Note: the PDK is modified. The flow below ran on ASAP7 with modified .lib files, in which the cells' delays, pin capacitances and power were randomly rescaled. The results are therefore not those of the original ASAP7. The other PDK files (.lef, .gds, wire RC) are unchanged.

===== config.mk =====
export PLATFORM = asap7
export DESIGN_NAME = mux_memoria_rr
export DESIGN_NICKNAME = d
export VERILOG_FILES = /design/src/rtl/mux_memoria_rr_pkg.sv /design/src/rtl/mux_memoria_rr_arbiter.sv /design/src/rtl/mux_memoria_rr.sv
export SDC_FILE = /design/constraint.sdc
export NUM_CORES = 1
export LEC_CHECK = 0
export CELL_PAD_IN_SITES_DETAIL_PLACEMENT = 0
export CELL_PAD_IN_SITES_GLOBAL_PLACEMENT = 1
export CORE_MARGIN = 1
export CORE_UTILIZATION = 40
export CORNER = WC
export CTS_CLUSTER_DIAMETER = 40
export DETAILED_ROUTE_END_ITERATION = 8
export DONT_BUFFER_PORTS = 1
export GPL_ROUTABILITY_DRIVEN = 0
export PLACE_DENSITY = 0.81
export SLEW_MARGIN = 30
export SYNTH_ARGS = -nofsm -noshare
export SYNTH_HDL_FRONTEND = slang
export SYNTH_HIERARCHICAL = 1
export SYNTH_MINIMUM_KEEP_SIZE = 0
export SYNTH_SLANG_ARGS = --single-unit
export WC_NLDM_LIB_FILES = /design/modified/asap7sc7p5t_AO_RVT_SS_nldm_211120.lib /design/modified/asap7sc7p5t_INVBUF_RVT_SS_nldm_220122.lib /design/modified/asap7sc7p5t_OA_RVT_SS_nldm_211120.lib /design/modified/asap7sc7p5t_SIMPLE_RVT_SS_nldm_211120.lib /design/modified/asap7sc7p5t_SEQ_RVT_SS_nldm_220123.lib

===== constraint.sdc =====
# times in ps, capacitances in fF
create_clock -name clk -period 1440 [get_ports clk]
set_input_delay 288 -clock clk [delete_from_list [all_inputs] [get_ports clk]]
set_output_delay 288 -clock clk [all_outputs]
set_load 5 [all_outputs]

===== src/rtl/mux_memoria_rr_pkg.sv =====
// Shared constants and helpers for the multi-channel registered mux.
package mux_memoria_pkg;

    localparam logic MODE_DIRECT = 1'b0;
    localparam logic MODE_RR     = 1'b1;

    // Widest word/counter the helpers handle; callers zero-extend into this.
    localparam int unsigned MAX_W = 64;

    // Number of set bits among the low w bits of v.
    function automatic logic [MAX_W:0] popcount(input logic [MAX_W-1:0] v,
                                                input int unsigned      w);
        logic [MAX_W:0] cnt;
        cnt = '0;
        for (int unsigned i = 0; i < MAX_W; i++) begin
            if (i < w) begin
                cnt = cnt + (MAX_W+1)'(v[i]);
            end
        end
        return cnt;
    endfunction

    // a + b clamped to max_val; inputs are far below the helper width, so no wrap.
    function automatic logic [MAX_W:0] sat_add(input logic [MAX_W:0] a,
                                               input logic [MAX_W:0] b,
                                               input logic [MAX_W:0] max_val);
        logic [MAX_W:0] sum;
        sum = a + b;
        return (sum > max_val) ? max_val : sum;
    endfunction

endpackage


===== src/rtl/mux_memoria_rr_arbiter.sv =====
// Combinational round-robin grant: first valid channel at or after rr_ptr, wrapping.
module rr_arbiter_param #(
    parameter  int unsigned N_CH  = 4,
    localparam int unsigned SEL_W = $clog2(N_CH)
) (
    input  logic [N_CH-1:0]  valid_in,
    input  logic [SEL_W-1:0] rr_ptr,
    output logic             grant_valid,
    output logic [SEL_W-1:0] grant_idx
);

    // Scan from rr_ptr upward; the first hit wins.
    always_comb begin
        grant_valid = 1'b0;
        grant_idx   = '0;
        for (int unsigned i = 0; i < N_CH; i++) begin
            if (!grant_valid && valid_in[SEL_W'((32'(rr_ptr) + i) % N_CH)]) begin
                grant_valid = 1'b1;
                grant_idx   = SEL_W'((32'(rr_ptr) + i) % N_CH);
            end
        end
    end

endmodule


===== src/rtl/mux_memoria_rr.sv =====
// N-channel registered mux with direct or round-robin selection and a
// saturating counter of 0->1 bit transitions on the registered output.
module mux_memoria_rr
    import mux_memoria_pkg::*;
#(
    parameter  int unsigned WIDTH = 2,
    parameter  int unsigned N_CH  = 4,
    parameter  int unsigned CNT_W = 8,
    localparam int unsigned SEL_W = $clog2(N_CH)
) (
    input  logic                  clk,
    input  logic                  reset,
    input  logic                  mode,
    input  logic [SEL_W-1:0]      sel,
    input  logic [N_CH*WIDTH-1:0] data_in,
    input  logic [N_CH-1:0]       valid_in,
    input  logic                  count_clr,
    output logic [WIDTH-1:0]      data_out,
    output logic                  valid_out,
    output logic [SEL_W-1:0]      ch_out,
    output logic [CNT_W-1:0]      rise_count,
    output logic                  sat
);

    localparam logic [CNT_W-1:0] CNT_MAX = '1;

    logic [WIDTH-1:0] words [N_CH];
    logic [SEL_W-1:0] rr_ptr;
    logic             grant_valid;
    logic [SEL_W-1:0] grant_idx;
    logic             sel_ok;
    logic             load;
    logic [SEL_W-1:0] load_idx;
    logic [WIDTH-1:0] new_word;
    logic [MAX_W:0]   rise_inc;
    logic [CNT_W-1:0] rise_next;
    logic [SEL_W-1:0] ptr_next;

    // Split the flat input bus into per-channel words.
    for (genvar k = 0; k < N_CH; k++) begin : g_words
        assign words[k] = data_in[k*WIDTH +: WIDTH];
    end

    rr_arbiter_param #(
        .N_CH (N_CH)
    ) u_arb (
        .valid_in    (valid_in),
        .rr_ptr      (rr_ptr),
        .grant_valid (grant_valid),
        .grant_idx   (grant_idx)
    );

    // Selector range check, widened by one bit so non-power-of-two N_CH works.
    assign sel_ok = ({1'b0, sel} < (SEL_W+1)'(N_CH));

    // Pick the channel to load this cycle according to the mode.
    always_comb begin
        load     = 1'b0;
        load_idx = '0;
        if (mode == MODE_DIRECT) begin
            if (sel_ok && valid_in[sel]) begin
                load     = 1'b1;
                load_idx = sel;
            end
        end else begin
            load     = grant_valid;
            load_idx = grant_idx;
        end
    end

    // Only the granted slice reaches the datapath.
    assign new_word  = words[load_idx];
    assign rise_inc  = popcount(MAX_W'(~data_out & new_word), WIDTH);
    assign rise_next = CNT_W'(sat_add((MAX_W+1)'(rise_count), rise_inc,
                                      (MAX_W+1)'(CNT_MAX)));
    assign ptr_next  = (32'(load_idx) == N_CH - 1) ? '0 : SEL_W'(32'(load_idx) + 1);

    // Output register, round-robin pointer and transition counter.
    always_ff @(posedge clk or posedge reset) begin
        if (reset) begin
            data_out   <= '0;
            valid_out  <= 1'b0;
            ch_out     <= '0;
            rise_count <= '0;
            sat        <= 1'b0;
            rr_ptr     <= '0;
        end else begin
            valid_out <= load;
            if (load) begin
                data_out <= new_word;
                ch_out   <= load_idx;
                if (mode == MODE_RR) begin
                    rr_ptr <= ptr_next;
                end
            end
            if (count_clr) begin
                rise_count <= '0;
                sat        <= 1'b0;
            end else if (load) begin
                rise_count <= rise_next;
                if (rise_next == CNT_MAX) begin
                    sat <= 1'b1;
                end
            end
        end
    end

endmodule


===== asap7_excerpts/config.mk =====
# From asap7/config.mk (excerpt)
# The design's config.mk overrides what is set with ?=.
export DONT_USE_CELLS          = *x1p*_ASAP7* *xp*_ASAP7*
export DONT_USE_CELLS          += SDF* ICG*
export IO_PLACER_H             ?= M4
export IO_PLACER_V             ?= M5
export PLACE_DENSITY ?= 0.60
export MIN_ROUTING_LAYER       ?= M2
export MIN_CLK_ROUTING_LAYER   ?= M4
export MAX_ROUTING_LAYER       ?= M7

===== asap7_excerpts/tech.lef =====
# From asap7/lef/asap7_tech_1x_201209.lef (excerpt)
LAYER M1
  TYPE ROUTING ;
  DIRECTION VERTICAL ;
  PITCH 0.036 ;
  WIDTH 0.018 ;
END M1
LAYER M2
  TYPE ROUTING ;
  DIRECTION HORIZONTAL ;
  WIDTH 0.018 ;
  PITCH 0.045 0.036 ;
END M2
LAYER M3
  TYPE ROUTING ;
  DIRECTION VERTICAL ;
  PITCH 0.036 ;
  WIDTH 0.018 ;
END M3
LAYER M4
  TYPE ROUTING ;
  DIRECTION HORIZONTAL ;
  PITCH 0.048 ;
  WIDTH 0.024 ;
END M4
LAYER M5
  TYPE ROUTING ;
  DIRECTION VERTICAL ;
  PITCH 0.048 ;
  WIDTH 0.024 ;
END M5
LAYER M6
  TYPE ROUTING ;
  DIRECTION HORIZONTAL ;
  PITCH 0.064 ;
  WIDTH 0.032 ;
END M6
LAYER M7
  TYPE ROUTING ;
  DIRECTION VERTICAL ;
  PITCH 0.064 ;
  WIDTH 0.032 ;
  TYPE ROUTING ;
  DIRECTION VERTICAL ;
END M7
# From asap7/lef/asap7sc7p5t_28_R_1x_220121a.lef (excerpt)
SITE asap7sc7p5t
  CLASS CORE ;
  SIZE 0.054 BY 0.270 ;
END asap7sc7p5t

===== asap7_excerpts/setRC.tcl =====
# From asap7/setRC.tcl (excerpt)
# kohm/um and fF/um, for estimates until the routed wires are extracted.
set_layer_rc -layer M2 -resistance 4.62311E-02 -capacitance 1.84542E-01
set_layer_rc -layer M3 -resistance 3.63251E-02 -capacitance 1.53955E-01
set_layer_rc -layer M4 -resistance 2.03083E-02 -capacitance 1.89434E-01
set_layer_rc -layer M5 -resistance 1.93005E-02 -capacitance 1.71593E-01
set_layer_rc -layer M6 -resistance 1.18619E-02 -capacitance 1.76146E-01
set_layer_rc -layer M7 -resistance 1.25311E-02 -capacitance 1.47030E-01
set_wire_rc -signal -resistance 3.23151E-02 -capacitance 1.73323E-01
set_wire_rc -clock -resistance 5.13971E-02 -capacitance 1.44549E-01

===== asap7_excerpts/modified/cells.lib =====
/* Modified .lib (not the original ASAP7 values) */
/* An excerpt, not the whole library; the values are the modified ones that the flow read. Cells:
   for some kinds of gate, the type with the most instances after synthesis of run 1. Some cells of
   the worst setup path after layout of run 1 are included. Delay tables are given for some arcs of
   that path, cut to the rows and columns near its slews and loads. Where several tables fit an
   arc's edges, the slowest sets its delay; tables that set no delay on this path are left out. The
   other tables are samples, cut to their first index points. All files have the units and
   conditions of the first. Everything else is left out. */
/* /design/modified/asap7sc7p5t_AO_RVT_SS_nldm_211120.lib (modified) */
library (asap7sc7p5t_AO_RVT_SS_nldm_211120) {
  delay_model : table_lookup;
  capacitive_load_unit (1,ff);
  leakage_power_unit : "1pW";
  time_unit : "1ps";
  voltage_unit : "1V";
  nom_voltage : 0.63;
  lu_table_template (delay_template_7x7_x1) {
    variable_1 : input_net_transition;
    variable_2 : total_output_net_capacitance;
  }
  cell (AO21x1_ASAP7_75t_R) {
    area : 0.08748;
    leakage_power () {
      value : 1420.06;
    }
    pin (Y) {
      direction : output;
      function : "(A1 * A2) + (B)";
    }
    pin (A1) {
      direction : input;
      capacitance : 0.463055;
    }
    pin (A2) {
      direction : input;
      capacitance : 0.475427;
    }
    pin (B) {
      direction : input;
      capacitance : 0.476227;
    }
  }
  cell (AO32x1_ASAP7_75t_R) {
    area : 0.11664;
    pin (Y) {
      direction : output;
      function : "(A1 * A2 * A3) + (B1 * B2)";
      timing () {
        related_pin : "B2";
        timing_sense : positive_unate;
        timing_type : combinational;
        when : "(A1 * A2 * !A3 * B1)";
        cell_fall (delay_template_7x7_x1) {
          index_1 ("5, 10, 20, 40");
          index_2 ("1.44, 2.88, 5.76");
          values ( \
            "30.3872, 35.8763, 45.4778", \
            "31.2776, 36.8248, 46.3979", \
            "33.0127, 38.5268, 48.1214", \
            "37.1093, 42.6399, 52.2904" \
          );
        }
      }
    }
    pin (A1) {
      direction : input;
      capacitance : 0.42028;
    }
    pin (A2) {
      direction : input;
      capacitance : 0.344569;
    }
    pin (A3) {
      direction : input;
      capacitance : 0.388039;
    }
    pin (B1) {
      direction : input;
      capacitance : 0.373853;
    }
    pin (B2) {
      direction : input;
      capacitance : 0.335785;
    }
  }
}
/* /design/modified/asap7sc7p5t_INVBUF_RVT_SS_nldm_220122.lib (modified) */
library (asap7sc7p5t_INVBUF_RVT_SS_nldm_211120) {
  lu_table_template (delay_template_7x7_x1) {
    variable_1 : input_net_transition;
    variable_2 : total_output_net_capacitance;
  }
  power_lut_template (power_template_7x7_x1) {
    variable_1 : input_transition_time;
    variable_2 : total_output_net_capacitance;
  }
  cell (BUFx6f_ASAP7_75t_R) {
    area : 0.1458;
    leakage_power () {
      value : 9448.38;
    }
    pin (Y) {
      direction : output;
      function : "A";
      timing () {
        related_pin : "A";
        timing_sense : positive_unate;
        timing_type : combinational;
        cell_rise (delay_template_7x7_x1) {
          index_1 ("5, 10");
          index_2 ("2.88, 5.76, 11.52");
          values ( \
            "19.3015, 22.862, 29.1793", \
            "21.0893, 24.7104, 30.975" \
          );
        }
      }
    }
    pin (A) {
      direction : input;
      capacitance : 1.01851;
    }
  }
  cell (INVx1_ASAP7_75t_R) {
    area : 0.04374;
    leakage_power () {
      value : 926.377;
    }
    pin (Y) {
      direction : output;
      function : "!A";
      timing () {
        related_pin : "A";
        timing_sense : negative_unate;
        timing_type : combinational;
        cell_fall (delay_template_7x7_x1) {
          index_1 ("5, 10");
          index_2 ("1.44, 2.88");
          values ( \
            "12.5709, 20.0988", \
            "14.553, 22.1523" \
          );
        }
      }
      internal_power () {
        related_pin : "A";
        rise_power (power_template_7x7_x1) {
          index_1 ("5, 10");
          index_2 ("0.72, 1.44");
          values ( \
            "0.116013, 0.117804", \
            "0.112696, 0.115249" \
          );
        }
      }
    }
    pin (A) {
      direction : input;
      capacitance : 0.677156;
    }
  }
}
/* /design/modified/asap7sc7p5t_OA_RVT_SS_nldm_211120.lib (modified) */
library (asap7sc7p5t_OA_RVT_SS_nldm_211120) {
  lu_table_template (delay_template_7x7_x1) {
    variable_1 : input_net_transition;
    variable_2 : total_output_net_capacitance;
  }
  power_lut_template (power_template_7x7_x1) {
    variable_1 : input_transition_time;
    variable_2 : total_output_net_capacitance;
  }
  cell (OA21x2_ASAP7_75t_R) {
    area : 0.10206;
    leakage_power () {
      value : 2445.77;
    }
    pin (Y) {
      direction : output;
      function : "(A1 * B) + (A2 * B)";
      internal_power () {
        related_pin : "B";
        when : "(!A1 * A2)";
        rise_power (power_template_7x7_x1) {
          index_1 ("5, 10");
          index_2 ("1.44, 2.88, 5.76");
          values ( \
            "0.137654, 0.143701, 0.149335", \
            "0.135728, 0.141562, 0.147293" \
          );
        }
      }
    }
    pin (A1) {
      direction : input;
      capacitance : 0.559175;
    }
    pin (A2) {
      direction : input;
      capacitance : 0.591787;
    }
    pin (B) {
      direction : input;
      capacitance : 0.579453;
    }
  }
  cell (OAI21x1_ASAP7_75t_R) {
    area : 0.11664;
    pin (Y) {
      direction : output;
      function : "(!A1 * !A2) + (!B)";
      timing () {
        related_pin : "A2";
        timing_sense : negative_unate;
        timing_type : combinational;
        cell_rise (delay_template_7x7_x1) {
          index_1 ("10, 20, 40");
          index_2 ("0.72, 1.44");
          values ( \
            "10.4789, 13.4372", \
            "12.1043, 15.0772", \
            "14.7302, 18.0922" \
          );
        }
      }
    }
    pin (A1) {
      direction : input;
      capacitance : 1.12078;
    }
    pin (A2) {
      direction : input;
      capacitance : 0.95306;
    }
    pin (B) {
      direction : input;
      capacitance : 1.27264;
    }
  }
}
/* /design/modified/asap7sc7p5t_SIMPLE_RVT_SS_nldm_211120.lib (modified) */
library (asap7sc7p5t_SIMPLE_RVT_SS_nldm_211120) {
  lu_table_template (delay_template_7x7_x1) {
    variable_1 : input_net_transition;
    variable_2 : total_output_net_capacitance;
  }
  cell (AND3x1_ASAP7_75t_R) {
    area : 0.08748;
    leakage_power () {
      value : 1372.1;
    }
    pin (Y) {
      direction : output;
      function : "(A * B * C)";
      timing () {
        related_pin : "B";
        timing_sense : positive_unate;
        timing_type : combinational;
        cell_fall (delay_template_7x7_x1) {
          index_1 ("10, 20, 40");
          index_2 ("1.44, 2.88");
          values ( \
            "20.5547, 26.119", \
            "23.3411, 28.914", \
            "28.1563, 33.7429" \
          );
        }
      }
    }
    pin (A) {
      direction : input;
      capacitance : 0.587075;
    }
    pin (B) {
      direction : input;
      capacitance : 0.546912;
    }
    pin (C) {
      direction : input;
      capacitance : 0.546067;
    }
  }
  cell (FAx1_ASAP7_75t_R) {
    area : 0.20412;
    leakage_power () {
      value : 2586.66;
    }
    pin (CON) {
      direction : output;
      function : "(!A * !B) + (!A * !CI) + (!B * !CI)";
      timing () {
        related_pin : "B";
        timing_sense : negative_unate;
        timing_type : combinational;
        when : "(!A * CI)";
        cell_rise (delay_template_7x7_x1) {
          index_1 ("10, 20, 40");
          index_2 ("2.88, 5.76");
          values ( \
            "41.2702, 66.2253", \
            "43.3721, 68.2747", \
            "47.2666, 72.3166" \
          );
        }
      }
    }
    pin (SN) {
      direction : output;
      function : "(A * B * !CI) + (A * !B * CI) + (!A * B * CI) + (!A * !B * !CI)";
    }
    pin (A) {
      direction : input;
      capacitance : 1.36195;
    }
    pin (B) {
      direction : input;
      capacitance : 1.49021;
    }
    pin (CI) {
      direction : input;
      capacitance : 1.13084;
    }
  }
  cell (NAND2x1_ASAP7_75t_R) {
    area : 0.08748;
    leakage_power () {
      value : 1540.05;
    }
    pin (Y) {
      direction : output;
      function : "(!A) + (!B)";
      timing () {
        related_pin : "A";
        timing_sense : negative_unate;
        timing_type : combinational;
        cell_rise (delay_template_7x7_x1) {
          index_1 ("5, 10, 20");
          index_2 ("0.72, 1.44");
          values ( \
            "13.1337, 17.2982", \
            "14.5763, 18.7766", \
            "17.6803, 21.8551" \
          );
        }
      }
    }
    pin (A) {
      direction : input;
      capacitance : 0.82316;
    }
    pin (B) {
      direction : input;
      capacitance : 0.822755;
    }
  }
  cell (NOR2x1_ASAP7_75t_R) {
    area : 0.08748;
    leakage_power () {
      value : 2042.32;
    }
    pin (Y) {
      direction : output;
      function : "(!A * !B)";
      timing () {
        related_pin : "A";
        timing_sense : negative_unate;
        timing_type : combinational;
        cell_rise (delay_template_7x7_x1) {
          index_1 ("5, 10, 20");
          index_2 ("0.72, 1.44, 2.88");
          values ( \
            "8.92461, 11.9007, 17.7878", \
            "9.96915, 12.9673, 18.8787", \
            "11.7774, 14.798, 20.7453" \
          );
        }
      }
    }
    pin (A) {
      direction : input;
      capacitance : 0.761566;
    }
    pin (B) {
      direction : input;
      capacitance : 0.77408;
    }
  }
  cell (OR3x1_ASAP7_75t_R) {
    area : 0.08748;
    leakage_power () {
      value : 1045.51;
    }
    pin (Y) {
      direction : output;
      function : "(A) + (B) + (C)";
    }
    pin (A) {
      direction : input;
      capacitance : 0.626064;
    }
    pin (B) {
      direction : input;
      capacitance : 0.582429;
    }
    pin (C) {
      direction : input;
      capacitance : 0.583023;
    }
  }
  cell (OR5x1_ASAP7_75t_R) {
    area : 0.11664;
    pin (Y) {
      direction : output;
      function : "(A) + (B) + (C) + (D) + (E)";
      timing () {
        related_pin : "E";
        timing_sense : positive_unate;
        timing_type : combinational;
        cell_fall (delay_template_7x7_x1) {
          index_1 ("10, 20");
          index_2 ("0.72, 1.44");
          values ( \
            "55.2875, 60.7498", \
            "56.7593, 62.2119" \
          );
        }
      }
    }
    pin (A) {
      direction : input;
      capacitance : 0.550686;
    }
    pin (B) {
      direction : input;
      capacitance : 0.495602;
    }
    pin (C) {
      direction : input;
      capacitance : 0.493841;
    }
    pin (D) {
      direction : input;
      capacitance : 0.4953;
    }
    pin (E) {
      direction : input;
      capacitance : 0.537704;
    }
  }
  cell (TIEHIx1_ASAP7_75t_R) {
    area : 0.04374;
    leakage_power () {
      value : 1.20752;
    }
    pin (H) {
      direction : output;
      function : "1";
    }
  }
  cell (XNOR2x2_ASAP7_75t_R) {
    area : 0.16038;
    leakage_power () {
      value : 5379.13;
    }
    pin (Y) {
      direction : output;
      function : "(A * B) + (!A * !B)";
      timing () {
        related_pin : "B";
        timing_sense : negative_unate;
        timing_type : combinational;
        when : "!A";
        cell_fall (delay_template_7x7_x1) {
          index_1 ("80, 160, 320");
          index_2 ("1.44, 2.88");
          values ( \
            "56.6563, 61.2276", \
            "66.2416, 70.8157", \
            "80.0618, 84.6265" \
          );
        }
      }
    }
    pin (A) {
      direction : input;
      capacitance : 0.721753;
    }
    pin (B) {
      direction : input;
      capacitance : 0.687033;
    }
  }
}
/* /design/modified/asap7sc7p5t_SEQ_RVT_SS_nldm_220123.lib (modified) */
library (asap7sc7p5t_SEQ_RVT_SS_nldm_220123) {
  lu_table_template (delay_template_7x7) {
    variable_1 : input_net_transition;
    variable_2 : total_output_net_capacitance;
  }
  power_lut_template (passive_power_template_7x1) {
    variable_1 : input_transition_time;
  }
  cell (DFFASRHQNx1_ASAP7_75t_R) {
    area : 0.37908;
    leakage_power () {
      value : 3563.91;
    }
    pin (QN) {
      direction : output;
      function : "IQN";
      timing () {
        related_pin : "CLK";
        timing_sense : non_unate;
        timing_type : rising_edge;
        cell_rise (delay_template_7x7) {
          index_1 ("5, 10, 20");
          index_2 ("0.72, 1.44");
          values ( \
            "83.7063, 92.7315", \
            "85.7509, 94.7924", \
            "89.8783, 98.9284" \
          );
        }
      }
    }
    pin (CLK) {
      direction : input;
      capacitance : 0.438322;
      internal_power () {
        when : "(!D * !RESETN * !SETN * !QN)";
        rise_power (passive_power_template_7x1) {
          index_1 ("5, 10, 20");
          values ( \
            "0.191041, 0.189626, 0.187385" \
          );
        }
      }
    }
    pin (D) {
      direction : input;
      capacitance : 0.533089;
    }
    pin (RESETN) {
      direction : input;
      capacitance : 0.711065;
    }
    pin (SETN) {
      direction : input;
      capacitance : 1.03667;
    }
    ff (IQN,IQNN) {
      clear : "!SETN";
      clocked_on : "CLK";
      next_state : "!D";
      preset : "!RESETN";
    }
  }
}

(results with the modified .lib)
== Word level (Yosys, flattened, before mapping) ==
Cells that the tools add are included.
Word-level totals
  bits of input ports: 18
  output and inout bits: 14
  memories: 0
  memory bits (writable): 0
  flip-flop bits (word level): 16
  ROM bits: 0
  latch bits: 0
  logic and storage cells: 66
Cells by class
  bitwise logic cells: 3
  add/sub/neg operators: 6
  div/mod/pow operators: 0
  $mul: 0
  muxes and demuxes: 32
  reductions and logical operators: 10
  shift operators: 0
  magnitude comparators: 7
  equality and inequality tests: 2
Operator list (number)
  $mux 8: 3
  $mux 2: 9
  $lt 2x3->1 const B: 5
  $mux 1: 14
  $bmux 1 s2: 5
  $add 8x2->9: 1
  $gt 9x8->1 const B: 1
  $eq 8x8->1 const B: 1
  $add 2x1->2 const B: 2
  $add 2x2->2 const B: 2
  $bmux 2 s2: 1
  $reduce_and 2->1: 2
  $reduce_bool 2->1: 2
  $ge 3x3->1 const B: 1
  $logic_and 1x1->1: 3
  $logic_not 1->1: 3
  $not 2->3: 1
  $add 1x1->2: 1
  $and 2x2->2: 1
  $eq 2x2->1 const B: 1
  $not 2->2: 1

== Depth between registers and ports, before layout ==
Gate-level depths: netlist of run 1.
  word-level depth: 26
  mapped depth: 16

== Hierarchy ==
The synthesis of run 1 kept the hierarchy.
Modules (own cells, without submodules)
  mux_memoria_rr: cells an instance 125, area an instance 16.475 um^2, times used 1
  rr_arbiter_param: cells an instance 15, area an instance 1.400 um^2, times used 1

== Worst setup path after synthesis of run 1 ==
No wires, ideal clock.
  kind: input -> register
  start point: input port valid_in[2]
  end point: register sat
  setup time: 38.6 ps
  slack: 705.8 ps
  arrival time: 695.6 ps
  stages: 15
  path through: INVx1 -> OAI21x1 -> AO32x1 -> AOI21x1 -> AO32x1 -> OA21x2 -> OR3x1 -> AND3x1 -> FAx1 -> BUFx3 -> XNOR2x2 -> OR5x1 -> AO21x1 -> OR4x1 -> AOI21x1
Between the ends
  word-level cells in the longest chain between the ends: 25
  elaborated cells between the ends (all ways): 41
RTL lines
  start, declared: line mux_memoria_rr.sv:16  | input logic [N_CH-1:0] valid_in,
  $bmux 1 s2: line mux_memoria_rr_arbiter.sv:17  | if (!grant_valid && valid_in[SEL_W'((32'(rr_ptr) + i) % N_CH)]) begin
  $mux 1 (implied by the code): line mux_memoria_rr_arbiter.sv:17
  $mux 1: line mux_memoria_rr_arbiter.sv:17
  $logic_not 1->1: line mux_memoria_rr_arbiter.sv:17
  $logic_and 1x1->1: line mux_memoria_rr_arbiter.sv:17
  $mux 1: line mux_memoria_rr_arbiter.sv:17
  $logic_not 1->1: line mux_memoria_rr_arbiter.sv:17
  $logic_and 1x1->1: line mux_memoria_rr_arbiter.sv:17
  [... 4 more ...]
  via grant_idx[0]: line mux_memoria_rr.sv:30  | logic [SEL_W-1:0] grant_idx;
  [... 5 more ...]
  $and 2x2->2 *: line mux_memoria_rr.sv:73  | assign rise_inc = popcount(MAX_W'(~data_out & new_word), WIDTH);
  $add 1x1->2 *: line mux_memoria_rr_pkg.sv:17  | cnt = cnt + (MAX_W+1)'(v[i]);
  $add 8x2->9 *: line mux_memoria_rr_pkg.sv:28  | sum = a + b;
  $gt 9x8->1: line mux_memoria_rr_pkg.sv:29  | return (sum > max_val) ? max_val : sum;
  $mux 8 *: line mux_memoria_rr_pkg.sv:29
  $eq 8x8->1 *: line mux_memoria_rr.sv:101  | if (rise_next == CNT_MAX) begin
  $reduce_bool 2->1 (no line) *
  $reduce_and 2->1 (no line) *
  end signal, assigned: line mux_memoria_rr.sv:85  | sat <= 1'b0;
  end signal, assigned: line mux_memoria_rr.sv:98  | sat <= 1'b0;
  end signal, assigned: line mux_memoria_rr.sv:102  | sat <= 1'b1;
  end, declared: line mux_memoria_rr.sv:22  | output logic sat
Mark *: on every way through the listed nets, which the timed path passes. The rest lies on a longest branch. The select of a mux whose other input is x is not followed.
A chain may end at the register's enable or synchronous reset.

== Final worst setup path of run 1 ==
Same ends and word-level chain as after synthesis.

== The excerpt's cells in the synthesized netlist of run 1 ==
Instances and area
  INVx1: number 21, area of all instances 0.919 um^2
  DFFASRHQNx1: number 16, area of all instances 6.065 um^2
  AND3x1: number 9, area of all instances 0.787 um^2
  OA21x2: number 8, area of all instances 0.816 um^2
  NAND2x1: number 8, area of all instances 0.700 um^2
  OR3x1: number 8, area of all instances 0.700 um^2
  OAI21x1: number 7, area of all instances 0.816 um^2
  AO21x1: number 5, area of all instances 0.437 um^2
  NOR2x1: number 5, area of all instances 0.437 um^2
  XNOR2x2: number 2, area of all instances 0.321 um^2
  BUFx6f: number 2, area of all instances 0.292 um^2
  AO32x1: number 2, area of all instances 0.233 um^2
  OR5x1: number 2, area of all instances 0.233 um^2
  FAx1: number 1, area of all instances 0.204 um^2
  TIEHIx1: number 1, area of all instances 0.044 um^2
  other types (20): number 43, area of all instances 4.870 um^2
  all cells: number 140, area of all instances 17.875 um^2

== Worst setup path after layout of run 1, arc by arc ==
Extracted parasitics: loads include the wires, and delays are computed at the effective capacitance, not at the whole load.
Launch
  kind: input -> register
  input arrival: 288.0 ps
Arc by arc
  INVx1: arc A->Y, transitions rise->fall, wire delay to the input 0.1 ps, input transition 0.3 ps, load 1.93 fF, arc delay 13.2 ps
  OAI21x1: arc A2->Y, transitions fall->rise, wire delay to the input 0.1 ps, input transition 24.3 ps, load 0.60 fF, arc delay 12.2 ps
  AO32x1: arc B1->Y, transitions rise->rise, wire delay to the input 0.1 ps, input transition 21.7 ps, load 1.11 fF, arc delay 26.1 ps
  AOI21x1: arc B->Y, transitions rise->fall, wire delay to the input 0.1 ps, input transition 17.1 ps, load 1.39 fF, arc delay 10.0 ps
  AO32x1: arc B2->Y, transitions fall->fall, wire delay to the input 0.1 ps, input transition 13.3 ps, load 2.83 fF, arc delay 37.0 ps
  OA21x2: arc A2->Y, transitions fall->fall, wire delay to the input 0.2 ps, input transition 25.1 ps, load 0.66 fF, arc delay 24.9 ps
  OR3x1: arc B->Y, transitions fall->fall, wire delay to the input 0.1 ps, input transition 8.8 ps, load 1.39 fF, arc delay 37.2 ps
  AND3x1: arc B->Y, transitions fall->fall, wire delay to the input 0.2 ps, input transition 19.8 ps, load 1.53 fF, arc delay 23.6 ps
  FAx1: arc B->CON, transitions fall->rise, wire delay to the input 0.0 ps, input transition 16.4 ps, load 4.82 fF, arc delay 59.3 ps
  XNOR2x2: arc B->Y, transitions rise->fall, wire delay to the input 0.1 ps, input transition 116.3 ps, load 0.64 fF, arc delay 58.4 ps
  OR5x1: arc E->Y, transitions fall->fall, wire delay to the input 0.0 ps, input transition 13.8 ps, load 0.49 fF, arc delay 54.1 ps
  AO21x1: arc A1->Y, transitions fall->fall, wire delay to the input 0.0 ps, input transition 18.3 ps, load 0.67 fF, arc delay 20.9 ps
  OR4x1: arc D->Y, transitions fall->fall, wire delay to the input 0.0 ps, input transition 10.4 ps, load 0.96 fF, arc delay 46.3 ps
  AOI21x1: arc A2->Y, transitions fall->rise, wire delay to the input 0.1 ps, input transition 20.3 ps, load 0.61 fF, arc delay 11.4 ps
End of the path
  arrival time: 724.1 ps
  required time: 1469.9 ps
  slack: 745.8 ps

(results with the modified .lib)
==> out/results.txt, run 1 <==
status: finished, final reports clean
Design Area, Final: 19.99 µm²
vias in the first global route: 1302
Final period util: 0.4821
routed wire length: 337 µm
Synth cell types: 35
RSZ-0062 raised after global routing: false
CTS tree: done
post-place setup slack: 676.9 ps
Synth async-reset ratio: 1.000
Root Buffer: BUFx2
worst-case clock buffer depth: 2
most frequent cells in the layout: 21 x INVx1, 16 x DFFASRHQNx1, 16 x TIEHIx1, 9 x AND3x1
Crit Path Max Fanout: 6
largest net degree at the start of global routing: 11
peak supply drop: 0.2401 mV
Leakage: 193.7 nW
1st-iter DRT viols: 23
fin worst setup slack: 745.8 ps
DP Area: 19.65 µm²
Remaining DRCs: 0
detailed-route wire length per cell: 1.644 µm
detailed-route via count: 1312
GRT Resource Usage Total: 0.05874
multi-input logic area: 9.754 µm²
max-slew violations: 0
CP Capture Type: register
dpl cells: 201
via/cell ratio: 6.400
ys flop type: DFFASRHQNx1
Max Cap Viol: 0
worst skew pair latency: 60 ps
top cells by area in the synthesized netlist: DFFASRHQNx1 34%, INVx1 5.1%, OA211x2 4.6%
total gr overflow: 0
FP Rows: 24
global-route wire length before repair: 576 µm
Seq/Total Area, Yosys: 0.3393
ANT cells: 0
Slew @ Worst Pin: 123.5 ps
M4 wire len: 40 µm
post-CTS setup buffer count: 0
total negative slack: 0 ps
commonest non-fill, non-tap cell in the layout: INVx1
DIE WIDTH: 8.684 µm
Hold Fails Final Rpt: 0
min Tclk post-route: 694.2 ps
fmax: 1441 MHz
synthesis warning total: 33
Die H: 8.684 µm
post-route non-filler standard cell count: 205
P&R area growth vs syn: 11.83%
synthesized area: 17.88 µm²
Crit Path Category: in2reg
Ports: 32
post-CTS sizing: 0
Avg Synthesized Cell Area: 0.1277 µm²
Clock transition at path regs: 41 ps
Nets: 177
P per Cell Area: 1364 nW/µm²
DIE AREA: 75.41 µm²
drt first pass iters: 2
CTS Buf Count: 3
startpoint types: input pin
register area: 6.065 µm²
CP Data Arrival Time: 724 ps
R2R setup slack: 816 ps
ANT nets after route: 0
starting density of the core: 0.4153
Post-DP HPWL: 283.2 µm
M3 Routed Length: 161 µm
Hold Buf Count CTS: 0
Fillers: 254
H-tree level count: 1
fraction of layout cells with a size suffix above 1: 0.2675
Yosys reg bits: 16
WP data required: 1470 ps
CORE AREA: 43.04 µm²
Mapped Cells: 140
clk_skew: 4.780 ps
IO Port Bufs: 0
cell taking the most area after synthesis: DFFASRHQNx1
hold_ws: 81.14 ps
CTS Sinks: 16
relative slew slack: 0.6140
Synth top area share: 0.3393
HP Class: reg2reg
M2 Routed Length: 123 µm
final setup fails: 0
[power breakdown]
| group | switching [mW] | internal [mW] | total (mW) |
|---|---|---|---|
| logic | 0.00713 | 0.00525 | 0.0125 |
| registers | 0.000948 | 0.00801 | 0.00899 |
| clock network | 0.00318 | 0.00255 | 0.00574 |
[Yosys cell counts (all sizes together) (5+ instances only)]
library cell,instances
INV,25
DFFASRHQN,16
AND3,9
NAND2,9
OA21,8
OR3,8
OA211,7
OAI21,7
OR4,7
AND2,6
AO21,6
BUF,6
NOR2,5
[area by class of cell]
class                   instances  area share
clock buffers                   4     0.01678
inverters                      25     0.06054
multi-input cells              92      0.4880
flip-flops and latches         16      0.3034
well taps                      48     0.07002
tie cells                      16     0.03501
repair buffers                  4     0.02626
[final timing paths]
check / start / to / depth (start not counted)
setup / recovery: valid_in[2] / sat / 14
hold / removal: sat / sat / 1
setup reg to reg: rr_ptr[1] / sat / 13
hold reg to reg: sat / sat / 1
max in group asynchronous: reset / rise_count[2] / 3
min in group asynchronous: reset / ch_out[1] / 1
[kinds of logic (layout without fill, tap and decap cells)]
kind of cell	Yosys count	in the layout	synth area share
fa+ha+maj	1	1	0.01142
compound gates	39	39	0.2512
buf+inv	31	33	0.1126
simple gates	50	50	0.2651
flops	16	16	0.3393
xor+xnor	2	2	0.01794
other cells	1	16	0.002447
[registers in the layout, summed over array words and instances (netlist names)]
register / cells
valid_out: 1
data_out: 2
rise_count: 8
rr_ptr: 2
sat: 1
ch_out: 2
[per-stage QoR]
step	util	power (mW)
after floorplan	-	0.02140
after global placement	0.4444	0.02122
after detailed placement	0.4566	0.02178
after CTS	0.4644	0.02748
after global routing	0.4644	0.02843
final	0.4644	0.02726
[per-layer routing]
metal  GRT usage  part of all wire  up-vias
M7             0                 0        -
M6             0                 0        0
M5       0.02376             0.033        0
M4       0.02593              0.12       11
M3        0.1197              0.48       81
M2        0.1173              0.36      719
M1             -                 -      501
[worst max-delay path, cell delays in order]
cell and delay (ps):
INVx1 13, OAI21x1 12, AO32x1 26, AOI21x1 10, AO32x1 37, OA21x2 25, OR3x1 37, AND3x1 24
FAx1 59, XNOR2x2 58, OR5x1 54, AO21x1 21, OR4x1 46, AOI21x1 11
No activity file was read; power rests on OpenSTA's default activity.
==> run 2, diff against run 1 <==
--- a/config.mk
+++ b/config.mk
@@ -14,7 +14,7 @@
 export DETAILED_ROUTE_END_ITERATION = 8
 export DONT_BUFFER_PORTS = 1
 export GPL_ROUTABILITY_DRIVEN = 0
-export PLACE_DENSITY = 0.81
+export PLACE_DENSITY = 0.84
 export SLEW_MARGIN = 30
 export SYNTH_ARGS = -nofsm -noshare
 export SYNTH_HDL_FRONTEND = slang
==> constraint.sdc (replaced) <==
# times in ps, capacitances in fF
create_clock -name clk -period 620 [get_ports clk]
set_input_delay 124 -clock clk [delete_from_list [all_inputs] [get_ports clk]]
set_output_delay 124 -clock clk [all_outputs]
set_load 5 [all_outputs]
(results with the modified .lib)
==> out/results.txt, run 2 (synthesis results as in run 1) <==
Crit Path Category: reg2reg
Remaining DRCs: 0 (unchanged)
1st-iter DRT viols: 43 (+87%)
DIE WIDTH: 8.684 µm (unchanged)
DIE AREA: 75.41 µm² (unchanged)
clk_skew: 5.024 ps (+0.2435 ps)
RSZ-0062 raised after global routing: false
CP Capture Type: register
H-tree level count: 1 (unchanged)
detailed-route via count: 1288 (-1.8%)
HP Class: in2reg
Hold Buf Count CTS: 0 (unchanged)
Leakage: 196.4 nW (+1.4%)
min Tclk post-route: 592.5 ps
GRT Resource Usage Total: 0.05730 (-0.001447)
vias in the first global route: 1275 (-2.1%)
M2 Routed Length: 127 µm (+3.3%)
largest net degree at the start of global routing: 11 (unchanged)
status: finished, final reports clean
total negative slack: 0 ps (unchanged)
M4 wire len: 36 µm (-10%)
Top reg by flops: rise_count
worst hold stages: 1 (unchanged)
Ports: 32 (unchanged)
CORE AREA: 43.04 µm² (unchanged)
routed wire length: 330 µm (-2.1%)
P&R area growth vs syn: 12.24%
FP Rows: 24 (unchanged)
CTS Buf Count: 3 (unchanged)
total gr overflow: 0 (unchanged)
hold_ws: 33.02 ps (-48.12 ps)
Fillers: 224 (-12%)
commonest non-fill, non-tap cell in the layout: INVx1
peak supply drop: 0.5525 mV (+130%)
relative slew slack: 0.6136 (about the same)
drt first pass iters: 2 (unchanged)
startpoint types: register
Largest register FFs: 8 (unchanged)
Nets: 178 (+0.56%)
Max Cap Viol: 0 (unchanged)
final setup fails: 0 (unchanged)
Final period util: 0.9556
CTS tree: done
Total Power: 0.06380 mW (+130%)
IO Port Bufs: 0 (unchanged)
ANT cells: 0 (unchanged)
global-route wire length before repair: 564 µm (-2.1%)
CTS Sinks: 16 (unchanged)
detailed-route wire length per cell: 1.602 µm (-2.6%)
ANT nets after route: 0 (unchanged)
Root Buffer: BUFx2
dpl cells: 202 (+0.50%)
WP data required: 656 ps (-814 ps)
Crit Path Max Fanout: 5 (-1)
via/cell ratio: 6.252 (-2.3%)
worst skew pair latency: 60 ps (about the same)
P per Cell Area: 3180 nW/µm² (+130%)
Hold Fails Final Rpt: 0 (unchanged)
most frequent cells in the layout: 20 x INVx1, 16 x DFFASRHQNx1, 16 x TIEHIx1, 9 x AND3x1
CP Data Arrival Time: 628 ps (-96 ps)
post-route non-filler standard cell count: 206 (+0.49%)
Die H: 8.684 µm (unchanged)
fmax: 1688 MHz
starting density of the core: 0.4153 (unchanged)
max-slew violations: 0 (unchanged)
Post-DP HPWL: 281.8 µm (-0.49%)
worst-case clock buffer depth: 2 (unchanged)
R2R depth: 14 (+1)
Slew @ Worst Pin: 123.6 ps (+0.1353 ps)
fraction of layout cells with a size suffix above 1: 0.2785 (+0.01097)
Clock transition at path regs: 42 ps (+2 ps)
M3 Routed Length: 156 µm (-3.1%)
-- run 2: cell count changes in the layout (fill, tap and decap cells not counted) --
cell,before,now
INVx2,2,3
BUFx3,0,2
INVx1,21,20
BUFx4f,3,2
-- run 2: where the power goes --
part	internal [mW]	switching, mW	leakage [nW]
Clock	0.00593	0.00768	7.87
Combinational	0.0126	0.0166	158
Sequential	0.0186	0.00224	30.6
Total	0.0371	0.0265	196
-- run 2: path summary, 6_finish.rpt --
path	slack [ps]	end	startpoint
setup / recovery	28	sat	rr_ptr[0]
hold / removal	33	sat	count_clr
setup reg to reg	28	sat	rr_ptr[0]
hold reg to reg	83	sat	sat
max in group asynchronous	508	rr_ptr[1]	reset
min in group asynchronous	37	rise_count[5]	reset
-- run 2: critical path, stage by stage, from the launching register on --
cell and delay [ps]:
DFFASRHQNx1 107, INVx1 40, INVx2 26, OR3x1 35, OA211x2 36, AOI21x1 16, AOI22x1 20, OR3x1 35
AND3x1 23, FAx1 43, XNOR2x2 54, OR5x1 55, AO21x1 21, OR4x1 46, AOI21x1 11
-- run 2: area by class of cell --
cell class                      count  area [µm²]  share of cell area
Timing Repair Buffer                5      0.5832             0.02907
Inverter                           25       1.225             0.06105
Clock buffer                        4      0.3353             0.01672
Tap cell                           48       1.400             0.06977
Tie cell                           16      0.6998             0.03488
Multi-Input combinational cell     92       9.754              0.4862
Sequential cell                    16       6.065              0.3023
-- run 2: timing repair --
action	in CTS	in global routing
setup buffers	0	0
resized for setup	0	1
hold endpoints to repair	0	0
endpoints found under the setup margin	0	1
-- run 2: layer usage --
metal / part of all wire / global-route usage / vias to the layer above
M4: 0.11 / 0.02809 / 9
M1: - / - / 503
M5: 0.030 / 0.02149 / 0
M3: 0.47 / 0.1126 / 63
M7: 0 / 0 / -
M6: 0 / 0 / 0
M2: 0.38 / 0.1181 / 713
-- run 2: stage by stage --
stage	cell area, µm²	utilization	worst slack, ps
6_report	20.06	0.4661	27.52
3_5_place_dp	19.71	0.4580	23.66
2_1_floorplan	18.53	-	41.71
3_3_place_gp	19.22	0.4465	33.10
4_1_cts	20.05	0.4658	18.11
5_1_grt	20.06	0.4661	5.542
